### src/rtl/hash_msg_feeder_if.sv
// Bundles the source byte stream, the hash-core side and the status strobes of hash_msg_feeder.
// master is the feeder itself; slave is the environment driving it.
interface hash_msg_feeder_if;
  logic [7:0]  s_data;
  logic        s_valid;
  logic        s_last;
  logic        s_ready;
  logic [7:0]  m;
  logic        m_valid;
  logic        hash_ready;
  logic [63:0] hash_out;
  logic [63:0] digest;
  logic        digest_valid;
  logic        err_illegal;
  logic        busy;

  modport master (
    input  s_data, s_valid, s_last, hash_ready, hash_out,
    output s_ready, m, m_valid, digest, digest_valid, err_illegal, busy
  );

  modport slave (
    output s_data, s_valid, s_last, hash_ready, hash_out,
    input  s_ready, m, m_valid, digest, digest_valid, err_illegal, busy
  );
endinterface

### src/rtl/hash_msg_feeder.sv
// Buffers message bytes and feeds them to an iterative hash core framed by 8'hFF start and
// 8'h00 finish bytes, pacing strobes PACE cycles apart, then captures the resulting digest.
module hash_msg_feeder #(
  parameter int unsigned FIFO_DEPTH = 8,
  parameter int unsigned PACE       = 34
) (
  input  logic              clk,
  input  logic              reset,
  hash_msg_feeder_if.master bus
);

  localparam int unsigned AW = $clog2(FIFO_DEPTH);
  localparam int unsigned CW = (PACE > 2) ? $clog2(PACE) : 1;
  localparam logic [CW-1:0] RELOAD = CW'(PACE - 1);

  typedef enum logic [2:0] {
    IDLE, SEND_START, PACE_WAIT, SEND_BYTE, SEND_FINISH, WAIT_DIGEST
  } state_t;

  // Entry layout: {skip, last, byte}
  logic [9:0]    mem [FIFO_DEPTH];
  logic [AW:0]   wptr, rptr;
  logic          full, empty, push, pop, pop_skip, pop_byte, new_skip;
  logic [9:0]    head;

  state_t        state;
  logic [CW-1:0] cnt;
  logic          last_seen;

  assign full     = (wptr[AW] != rptr[AW]) && (wptr[AW-1:0] == rptr[AW-1:0]);
  assign empty    = (wptr == rptr);
  assign push     = bus.s_valid && !full;
  assign new_skip = (bus.s_data == 8'hFF) || (bus.s_data == 8'h00);
  assign head     = mem[rptr[AW-1:0]];
  assign pop      = pop_skip | pop_byte;

  assign bus.s_ready = !full;
  assign bus.busy    = (state != IDLE);

  // Skip entries are drained as soon as they reach the head so they never stretch the pacing;
  // nothing is popped once the final beat has been seen, so the next message stays queued.
  always_comb begin
    pop_skip = 1'b0;
    pop_byte = 1'b0;
    if (state == PACE_WAIT && !empty && !last_seen) begin
      if (head[9])         pop_skip = 1'b1;
      else if (cnt == '0)  pop_byte = 1'b1;
    end
  end

  always_ff @(posedge clk) begin
    if (push) mem[wptr[AW-1:0]] <= {new_skip, bus.s_last, bus.s_data};
  end

  always_ff @(posedge clk or posedge reset) begin
    if (reset) begin
      wptr <= '0;
      rptr <= '0;
    end else begin
      if (push) wptr <= wptr + 1'b1;
      if (pop)  rptr <= rptr + 1'b1;
    end
  end

  // The counter is loaded on the edge that raises m_valid, so it reads PACE-1 during the
  // strobe cycle and reaches zero exactly PACE-1 cycles later.
  always_ff @(posedge clk or posedge reset) begin
    if (reset) begin
      state            <= IDLE;
      cnt              <= '0;
      last_seen        <= 1'b0;
      bus.m            <= 8'h00;
      bus.m_valid      <= 1'b0;
      bus.digest       <= '0;
      bus.digest_valid <= 1'b0;
      bus.err_illegal  <= 1'b0;
    end else begin
      bus.m_valid      <= 1'b0;
      bus.digest_valid <= 1'b0;
      bus.err_illegal  <= push && new_skip;
      if (cnt != '0) cnt <= cnt - 1'b1;
      unique case (state)
        IDLE: begin
          if (!empty) begin
            bus.m       <= 8'hFF;
            bus.m_valid <= 1'b1;
            cnt         <= RELOAD;
            state       <= SEND_START;
          end
        end
        SEND_START, SEND_BYTE: state <= PACE_WAIT;
        PACE_WAIT: begin
          if (cnt == '0 && last_seen) begin
            bus.m       <= 8'h00;
            bus.m_valid <= 1'b1;
            last_seen   <= 1'b0;
            state       <= SEND_FINISH;
          end else if (pop_byte) begin
            bus.m       <= head[7:0];
            bus.m_valid <= 1'b1;
            cnt         <= RELOAD;
            last_seen   <= head[8];
            state       <= SEND_BYTE;
          end else if (pop_skip && head[8]) begin
            last_seen <= 1'b1;
          end
        end
        SEND_FINISH: state <= WAIT_DIGEST;
        WAIT_DIGEST: begin
          if (bus.hash_ready) begin
            bus.digest       <= bus.hash_out;
            bus.digest_valid <= 1'b1;
            state            <= IDLE;
          end
        end
        default: state <= IDLE;
      endcase
    end
  end

endmodule
### src/flat_wrapper.sv
// flat-port wrapper written by rule: the top's interface ports become plain ports
module hash_msg_feeder_flat 
#(
  parameter int unsigned FIFO_DEPTH = 8,
  parameter int unsigned PACE       = 34
)
  (clk, reset, bus_s_data, bus_s_valid, bus_s_last, bus_hash_ready, bus_hash_out, bus_s_ready, bus_m, bus_m_valid, bus_digest, bus_digest_valid, bus_err_illegal, bus_busy);
  hash_msg_feeder_if bus_i ();
  input  logic clk;
  input  logic reset;
  input wire logic [$bits(bus_i.s_data)-1:0] bus_s_data;
  input wire logic [$bits(bus_i.s_valid)-1:0] bus_s_valid;
  input wire logic [$bits(bus_i.s_last)-1:0] bus_s_last;
  input wire logic [$bits(bus_i.hash_ready)-1:0] bus_hash_ready;
  input wire logic [$bits(bus_i.hash_out)-1:0] bus_hash_out;
  output wire logic [$bits(bus_i.s_ready)-1:0] bus_s_ready;
  output wire logic [$bits(bus_i.m)-1:0] bus_m;
  output wire logic [$bits(bus_i.m_valid)-1:0] bus_m_valid;
  output wire logic [$bits(bus_i.digest)-1:0] bus_digest;
  output wire logic [$bits(bus_i.digest_valid)-1:0] bus_digest_valid;
  output wire logic [$bits(bus_i.err_illegal)-1:0] bus_err_illegal;
  output wire logic [$bits(bus_i.busy)-1:0] bus_busy;
  assign bus_i.s_data = bus_s_data;
  assign bus_i.s_valid = bus_s_valid;
  assign bus_i.s_last = bus_s_last;
  assign bus_i.hash_ready = bus_hash_ready;
  assign bus_i.hash_out = bus_hash_out;
  assign bus_s_ready = bus_i.s_ready;
  assign bus_m = bus_i.m;
  assign bus_m_valid = bus_i.m_valid;
  assign bus_digest = bus_i.digest;
  assign bus_digest_valid = bus_i.digest_valid;
  assign bus_err_illegal = bus_i.err_illegal;
  assign bus_busy = bus_i.busy;
  hash_msg_feeder #(.FIFO_DEPTH(FIFO_DEPTH), .PACE(PACE)) u_core (.clk(clk), .reset(reset), .bus(bus_i));
endmodule
### config.mk
export PLATFORM = asap7
export DESIGN_NAME = hash_msg_feeder_flat
export DESIGN_NICKNAME = d
export VERILOG_FILES = /design/src/rtl/hash_msg_feeder_if.sv /design/src/rtl/hash_msg_feeder.sv /design/src/flat_wrapper.sv
export SDC_FILE = /design/constraint.sdc
export NUM_CORES = 1
export LEC_CHECK = 0
export ABC_AREA = 1
export BUFFER_PORTS_ARGS = -buffer_cell BUFx4_ASAP7_75t_R
export CAP_MARGIN = 15
export CORE_UTILIZATION = 40
export CORNER = BC
export CTS_BUF_LIST = BUFx16f_ASAP7_75t_R
export DETAILED_ROUTE_END_ITERATION = 10
export SLEW_MARGIN = 15
export SYNTH_ARGS = -nofsm -noshare
export SYNTH_HDL_FRONTEND = slang
export SYNTH_SLANG_ARGS = --single-unit
### constraint.sdc
# times in ps, capacitances in fF
create_clock -name clk -period 680 [get_ports clk]
set_input_delay 204 -clock clk [delete_from_list [all_inputs] [get_ports clk]]
set_output_delay 204 -clock clk [all_outputs]
set_load 2 [all_outputs]
==> impl_metrics.toml, run 1 <==
[worst_setup_path]
crit_end = "bus_s_ready"
rr_endpoint = "u_core.bus.m[6]"
cp_max_fo = 26
rrSetupSlack_ps = 323
startpoint = "u_core.rptr[1]"
critPathLaunchType = "flop"
arrival_ps = 274
reg2reg_depth = 9
cp.required_ps = 476
rr_startpoint = "u_core.rptr[1]"
end_kind = "output pin"
critPathKind = "flop to output pin"

[yosys]
synthAdderAreaFrac = 0
syn_avg_cell_area_um2 = 0.134
synth-simple-area-share = 0.198
ys_warn_count = 1
netlist_area_um2 = 126
synth.distinct_cells = 30
yosys.area_share.xor_xnor = 0.0203
synth_compound_area_frac = 0.227
synth_area_leaders = "DFFASRHQNx1 (28%), DFFHQNx1 (18%), OAI21x1 (9.0%), AO21x1 (8.2%), NAND2x1 (6.7%)"
synth_comb_area_leader = "compound AO/OA/AOI/OAI gates"
synth.top_cell.area_share = 0.279
syn_inst = 942
synth_top_cell_by_area = "DFFASRHQNx1"
synth_seq_cells = 173
synth-seq-area-share = 0.464

[detailed_routing]
drc = 0
via_per_inst = 6.52
dr.pass1.iters = 3
vias = 8505
routed_wl_mm = 2.61
drt_iter0_markers = 187
wl_per_cell_um = 2.00
ant_nets = 0

[layout]
syn2layout_area_growth_pct = 21.2
diodes = 0
drive_above_1_share = 0.234
nets = 1238
final_common_cell = "INVx1"
layout_common_cells = "INVx1 (162), BUFx4 (153), AO21x1 (118)"

[power_and_ir_drop]
internal_power_uw = 1360
clock_power_share = 0.195
sw_frac_of_total = 0.377
p_per_area_mw_per_mm2 = 14200
seqPwrFrac = 0.334
leakagePower_uw = 0.0846
p_switching_uw = 821
combPwrFrac = 0.471
vdd_drop_max_mv = 4.57

[sta]
fin_crit_sh = 0.703
fmax_mhz = 2090
period_needed_ps = 478
worst_pin_slew_ps = 210
hold_slack_ps = 38.7
maxSlewHeadroom = 0.345
hold_violations = 0
finalClockSkew_ps = 9.15
report.final.slew_viol_count = 0
totalNegativeSetupSlack_ps = 0
rsz0062_at_grt = "no"
setup_viol = 0

[clock_tree]
numCtsBuffers = 17
ctsHtreeMaxLevel = 4
clkTransAtPathRegs_ps = 11
cts_setup_buffers = 0
root_buffer = "BUFx16f"
cts_tree = "done"
cts_resized = 0
cts_sinks = 173
clockBufferDepth = 2
clock_latency_ps = 51
hold_buffers = 0

[global_route]
grt_pass1_vias = 7731
grtUsageTotal = 0.0829
grt_pass1_wl_mm = 4.11
grt_max_degree = 67
grt_overflow = 0

[placement]
io_buffers = 153
dpl.hpwl_mm = 1.81
gp_congestion = 0.546

[flow_run]
cap_violations = 0

[die]
die_area_um2 = 390
std_cell_rows = 65
ios = 154
core-area_um2 = 311
fp.dieH_um = 19.8
die_x_um = 19.8
start_util = 0.406

[worst_hold_path]
hold_class = "flop to flop"

[run_status]
status = "finished clean"
==> power groups by stage <==
stage	sequential, uW	clock, uW	combinational (uW)
after detailed placement	739	0	1030
final	728	424	1030
after CTS	729	430	1030
after global routing	737	442	1080
after floorplan	715	0	847
after global placement	737	0	1030
==> flip-flops by register name, indices dropped and copies added (netlist names) <==
name / flops
u_core.rptr: 4
u_core.bus.m: 8
u_core.state: 3
u_core.last_seen: 1
u_core.bus.digest: 64
u_core.wptr: 4
u_core.bus.digest_valid: 1
u_core.bus.m_valid: 1
u_core.bus.err_illegal: 1
u_core.mem: 80
u_core.cnt: 6
==> critical path: stages (launching register included) <==
cell	delay, ps
DFFASRHQNx1	121
XNOR2x2	43
NAND2x2	13
NOR3x1	15
INVx1	9
BUFx4	19
==> routing by layer <==
layer | vias up | wire (um) | global-route usage
M7 | - | 0 | 0
M4 | 68 | 212 | 0.0213
M5 | 0 | 69 | 0.0194
M2 | 4744 | 1120 | 0.205
M3 | 350 | 1210 | 0.160
M1 | 3343 | - | -
M6 | 0 | 0 | 0
==> kinds of logic after synthesis <==
group / count (synthesis)
buffers and inverters: 211
xor gates and xnor gates: 16
DFF: 173
and+or+nand+nor: 265
AOI/OAI and AO/OA: 276
other: 1
==> through the flow <==
| stage | utilization | area (um^2) | total power [uW] | instances | setup WS, ps |
|---|---|---|---|---|---|
| 2_1_floorplan | - | 130 | 1560 | 1034 | 306 |
| 3_3_place_gp | 0.469 | 146 | 1760 | 1272 | 252 |
| 3_5_place_dp | 0.469 | 146 | 1770 | 1272 | 252 |
| 4_1_cts | 0.492 | 153 | 2190 | 1304 | 200 |
| 5_1_grt | 0.492 | 153 | 2260 | 1304 | 189 |
| 6_report | 0.492 | 153 | 2180 | 1304 | 202 |
==> worst min path at each step <==
| stage | startpoint | to | slack, ps | depth (start not counted) |
|---|---|---|---|---|
| floorplan | u_core.bus.m[6] | u_core.bus.m[6] | 37 | 1 |
| global placement | u_core.bus.m[6] | u_core.bus.m[6] | 39 | 1 |
| detailed placement | u_core.bus.m[6] | u_core.bus.m[6] | 39 | 1 |
| CTS | u_core.bus.m[6] | u_core.bus.m[6] | 39 | 1 |
| global route | u_core.bus.m[6] | u_core.bus.m[6] | 39 | 1 |
| finish | u_core.bus.m[6] | u_core.bus.m[6] | 39 | 1 |
==> cell usage after synthesis <==
cell type / instances
NAND2x1: 97
AND3x1: 68
TIEHIx1: 1
AOI221x1: 1
INVx2: 2
AO32x1: 1
XOR2x2: 12
AOI21x1: 13
INVx1: 159
BUFx12f: 1
DFFASRHQNx1: 93
OAI21x1: 97
AO21x1: 118
BUFx4f: 3
NAND2x2: 11
NOR2x1: 55
AND2x4: 3
NOR3x1: 2
OA21x2: 39
AOI211x1: 7
AND4x1: 4
DFFHQNx1: 80
BUFx3: 4
AND2x2: 13
XNOR2x2: 4
INVx6: 1
NAND3x1: 8
NOR2x2: 4
BUFx2: 39
BUFx6f: 2
==> final cells by class <==
class | instances | area (um^2)
tie cells | 93 | 4.07
fillers | 1646 | 158
flip-flops and latches | 173 | 58.6
inverters | 162 | 7.20
clock inverters | 14 | 1.28
well taps | 130 | 3.79
multi-input cells | 557 | 56.3
clock buffers | 18 | 5.77
repair buffers | 157 | 16.0
Note: power is estimated with default switching activity, not from simulation.
==> run 2: changes to the inputs <==
==> constraint.sdc (replaced) <==
# times in ps, capacitances in fF
create_clock -name clk -period 420 [get_ports clk]
set_input_delay 126 -clock clk [delete_from_list [all_inputs] [get_ports clk]]
set_output_delay 126 -clock clk [all_outputs]
set_load 2 [all_outputs]
==> run 2 against run 1 <==
Global-route usage is essentially flat. Clock skew is 3.4 ps lower. Register-to-register slack worse by 210 ps. Critical path depth did not move. Core utilization rose by 0.94 points. Setup slack worse by 120 ps. Power is 64% higher. Die area did not move. Flip-flop and latch count unchanged. Routed wire length increased by 1.7%. Via count increased by 1.5%. Largest cell class unchanged. Largest power group unchanged.
==> impl_metrics.toml, run 2 (synthesis results as in run 1) <==
[power_and_ir_drop]
leakagePower_uw = 0.0860
p_per_area_mw_per_mm2 = 23000
finalPower_uw = 3580
vdd_drop_max_mv = 6.32

[global_route]
grt_pass1_wl_mm = 4.11
grt_overflow = 0
grt_pass1_vias = 7781
grt_max_degree = 67
grtUsageTotal = 0.0830

[sta]
report.final.slew_viol_count = 0
worst_pin_slew_ps = 155
fin_crit_sh = 0.797
period_needed_ps = 335
totalNegativeSetupSlack_ps = 0
maxSlewHeadroom = 0.515
setup_viol = 0
rsz0062_at_grt = "no"
hold_violations = 0
hold_slack_ps = 39.2
finalClockSkew_ps = 5.76
fin_ws_ps = 85.1
fmax_mhz = 2990

[detailed_routing]
dr.pass1.iters = 4
drc = 0
drt_iter0_markers = 195
ant_nets = 0
routed_wl_mm = 2.66
wl_per_cell_um = 2.03
vias = 8631
via_per_inst = 6.59

[die]
die_area_um2 = 390
fp.dieH_um = 19.8
start_util = 0.406
die_x_um = 19.8
ios = 154
core-area_um2 = 311
std_cell_rows = 65

[clock_tree]
cts_sinks = 173
root_buffer = "BUFx16f"
cts_setup_buffers = 0
clkTransAtPathRegs_ps = 11
numCtsBuffers = 17
cts_resized = 0
hold_buffers = 0
clock_latency_ps = 50
cts_tree = "done"
clockBufferDepth = 2
ctsHtreeMaxLevel = 4

[layout]
nets = 1243
final_common_cell = "INVx1"
syn2layout_area_growth_pct = 23.5
diodes = 0
drive_above_1_share = 0.241
largest_register_ffs = 80
fin_cells = 1309
layout_common_cells = "INVx1 (158), BUFx4 (153), AO21x1 (118)"

[worst_setup_path]
cp_max_fo = 8
arrival_ps = 209
critPathLaunchType = "flop"
cp.required_ps = 294
rr_startpoint = "u_core.rptr[0]"
end_kind = "output pin"
rr_endpoint = "u_core.bus.m[6]"
rrSetupSlack_ps = 113
reg2reg_depth = 10
critPathKind = "flop to output pin"

[run_status]
status = "finished clean"

[worst_hold_path]
min_from = "u_core.bus.m[6]"
hold-path-cell-count = 1
whs_endpoint = "u_core.bus.m[6]"
hold_class = "flop to flop"

[flow_run]
cap_violations = 0

[placement]
gp_congestion = 0.540
dpl.cell_count = 1277
io_buffers = 153
dp_slack_ps = 116
dpl.hpwl_mm = 1.87
run 2: how the worst max path moves through the flow:
stage | cells past startpoint | endpoint | slack, ps | from
after global routing | 5 | bus_s_ready | 75 | u_core.rptr[0]
after global placement | 7 | u_core.mem[6][9] | 119 | bus_s_data[3]
after detailed placement | 10 | u_core.bus.m[6] | 116 | u_core.rptr[0]
after CTS | 5 | bus_s_ready | 81 | u_core.rptr[0]
after floorplan | 1 | u_core.bus.digest[0] | 124 | reset
final | 5 | bus_s_ready | 85 | u_core.rptr[0]
run 2: where the power goes:
part           total (uW)  internal [uW]  switching [uW]
Clock                 740            409             331
Sequential           1160           1020             140
Combinational        1680            758             919
run 2: per-stage QoR:
step,util,area [um^2]
CTS,0.501,156
floorplan,-,130
global route,0.501,156
finish,0.501,156
detailed placement,0.471,146
global placement,0.471,146
run 2: critical path: stages, from the launching register on:
cell and delay (ps):
DFFASRHQNx1 71, XNOR2x2 35, NAND2x2 10, NOR3x1 16
INVx1 9, BUFx4 20
run 2: cell type report:
cell class                      count  area (um^2)
Clock buffer                       17         5.45
Multi-Input combinational cell    557         56.3
Fill cell                        1649          155
Tie cell                           93         4.07
Timing Repair Buffer              162         16.5
Tap cell                          130         3.79
Inverter                          162         7.20
Sequential cell                   173         58.6
Clock inverter                     15         3.98
run 2: routing by layer:
layer / share of wire / GRT usage / routed length (um)
M5: 0.025 / 0.0189 / 67
M6: 0 / 0 / 0
M4: 0.082 / 0.0205 / 218
M7: 0 / 0 / 0
M2: 0.43 / 0.209 / 1150
M3: 0.46 / 0.159 / 1220
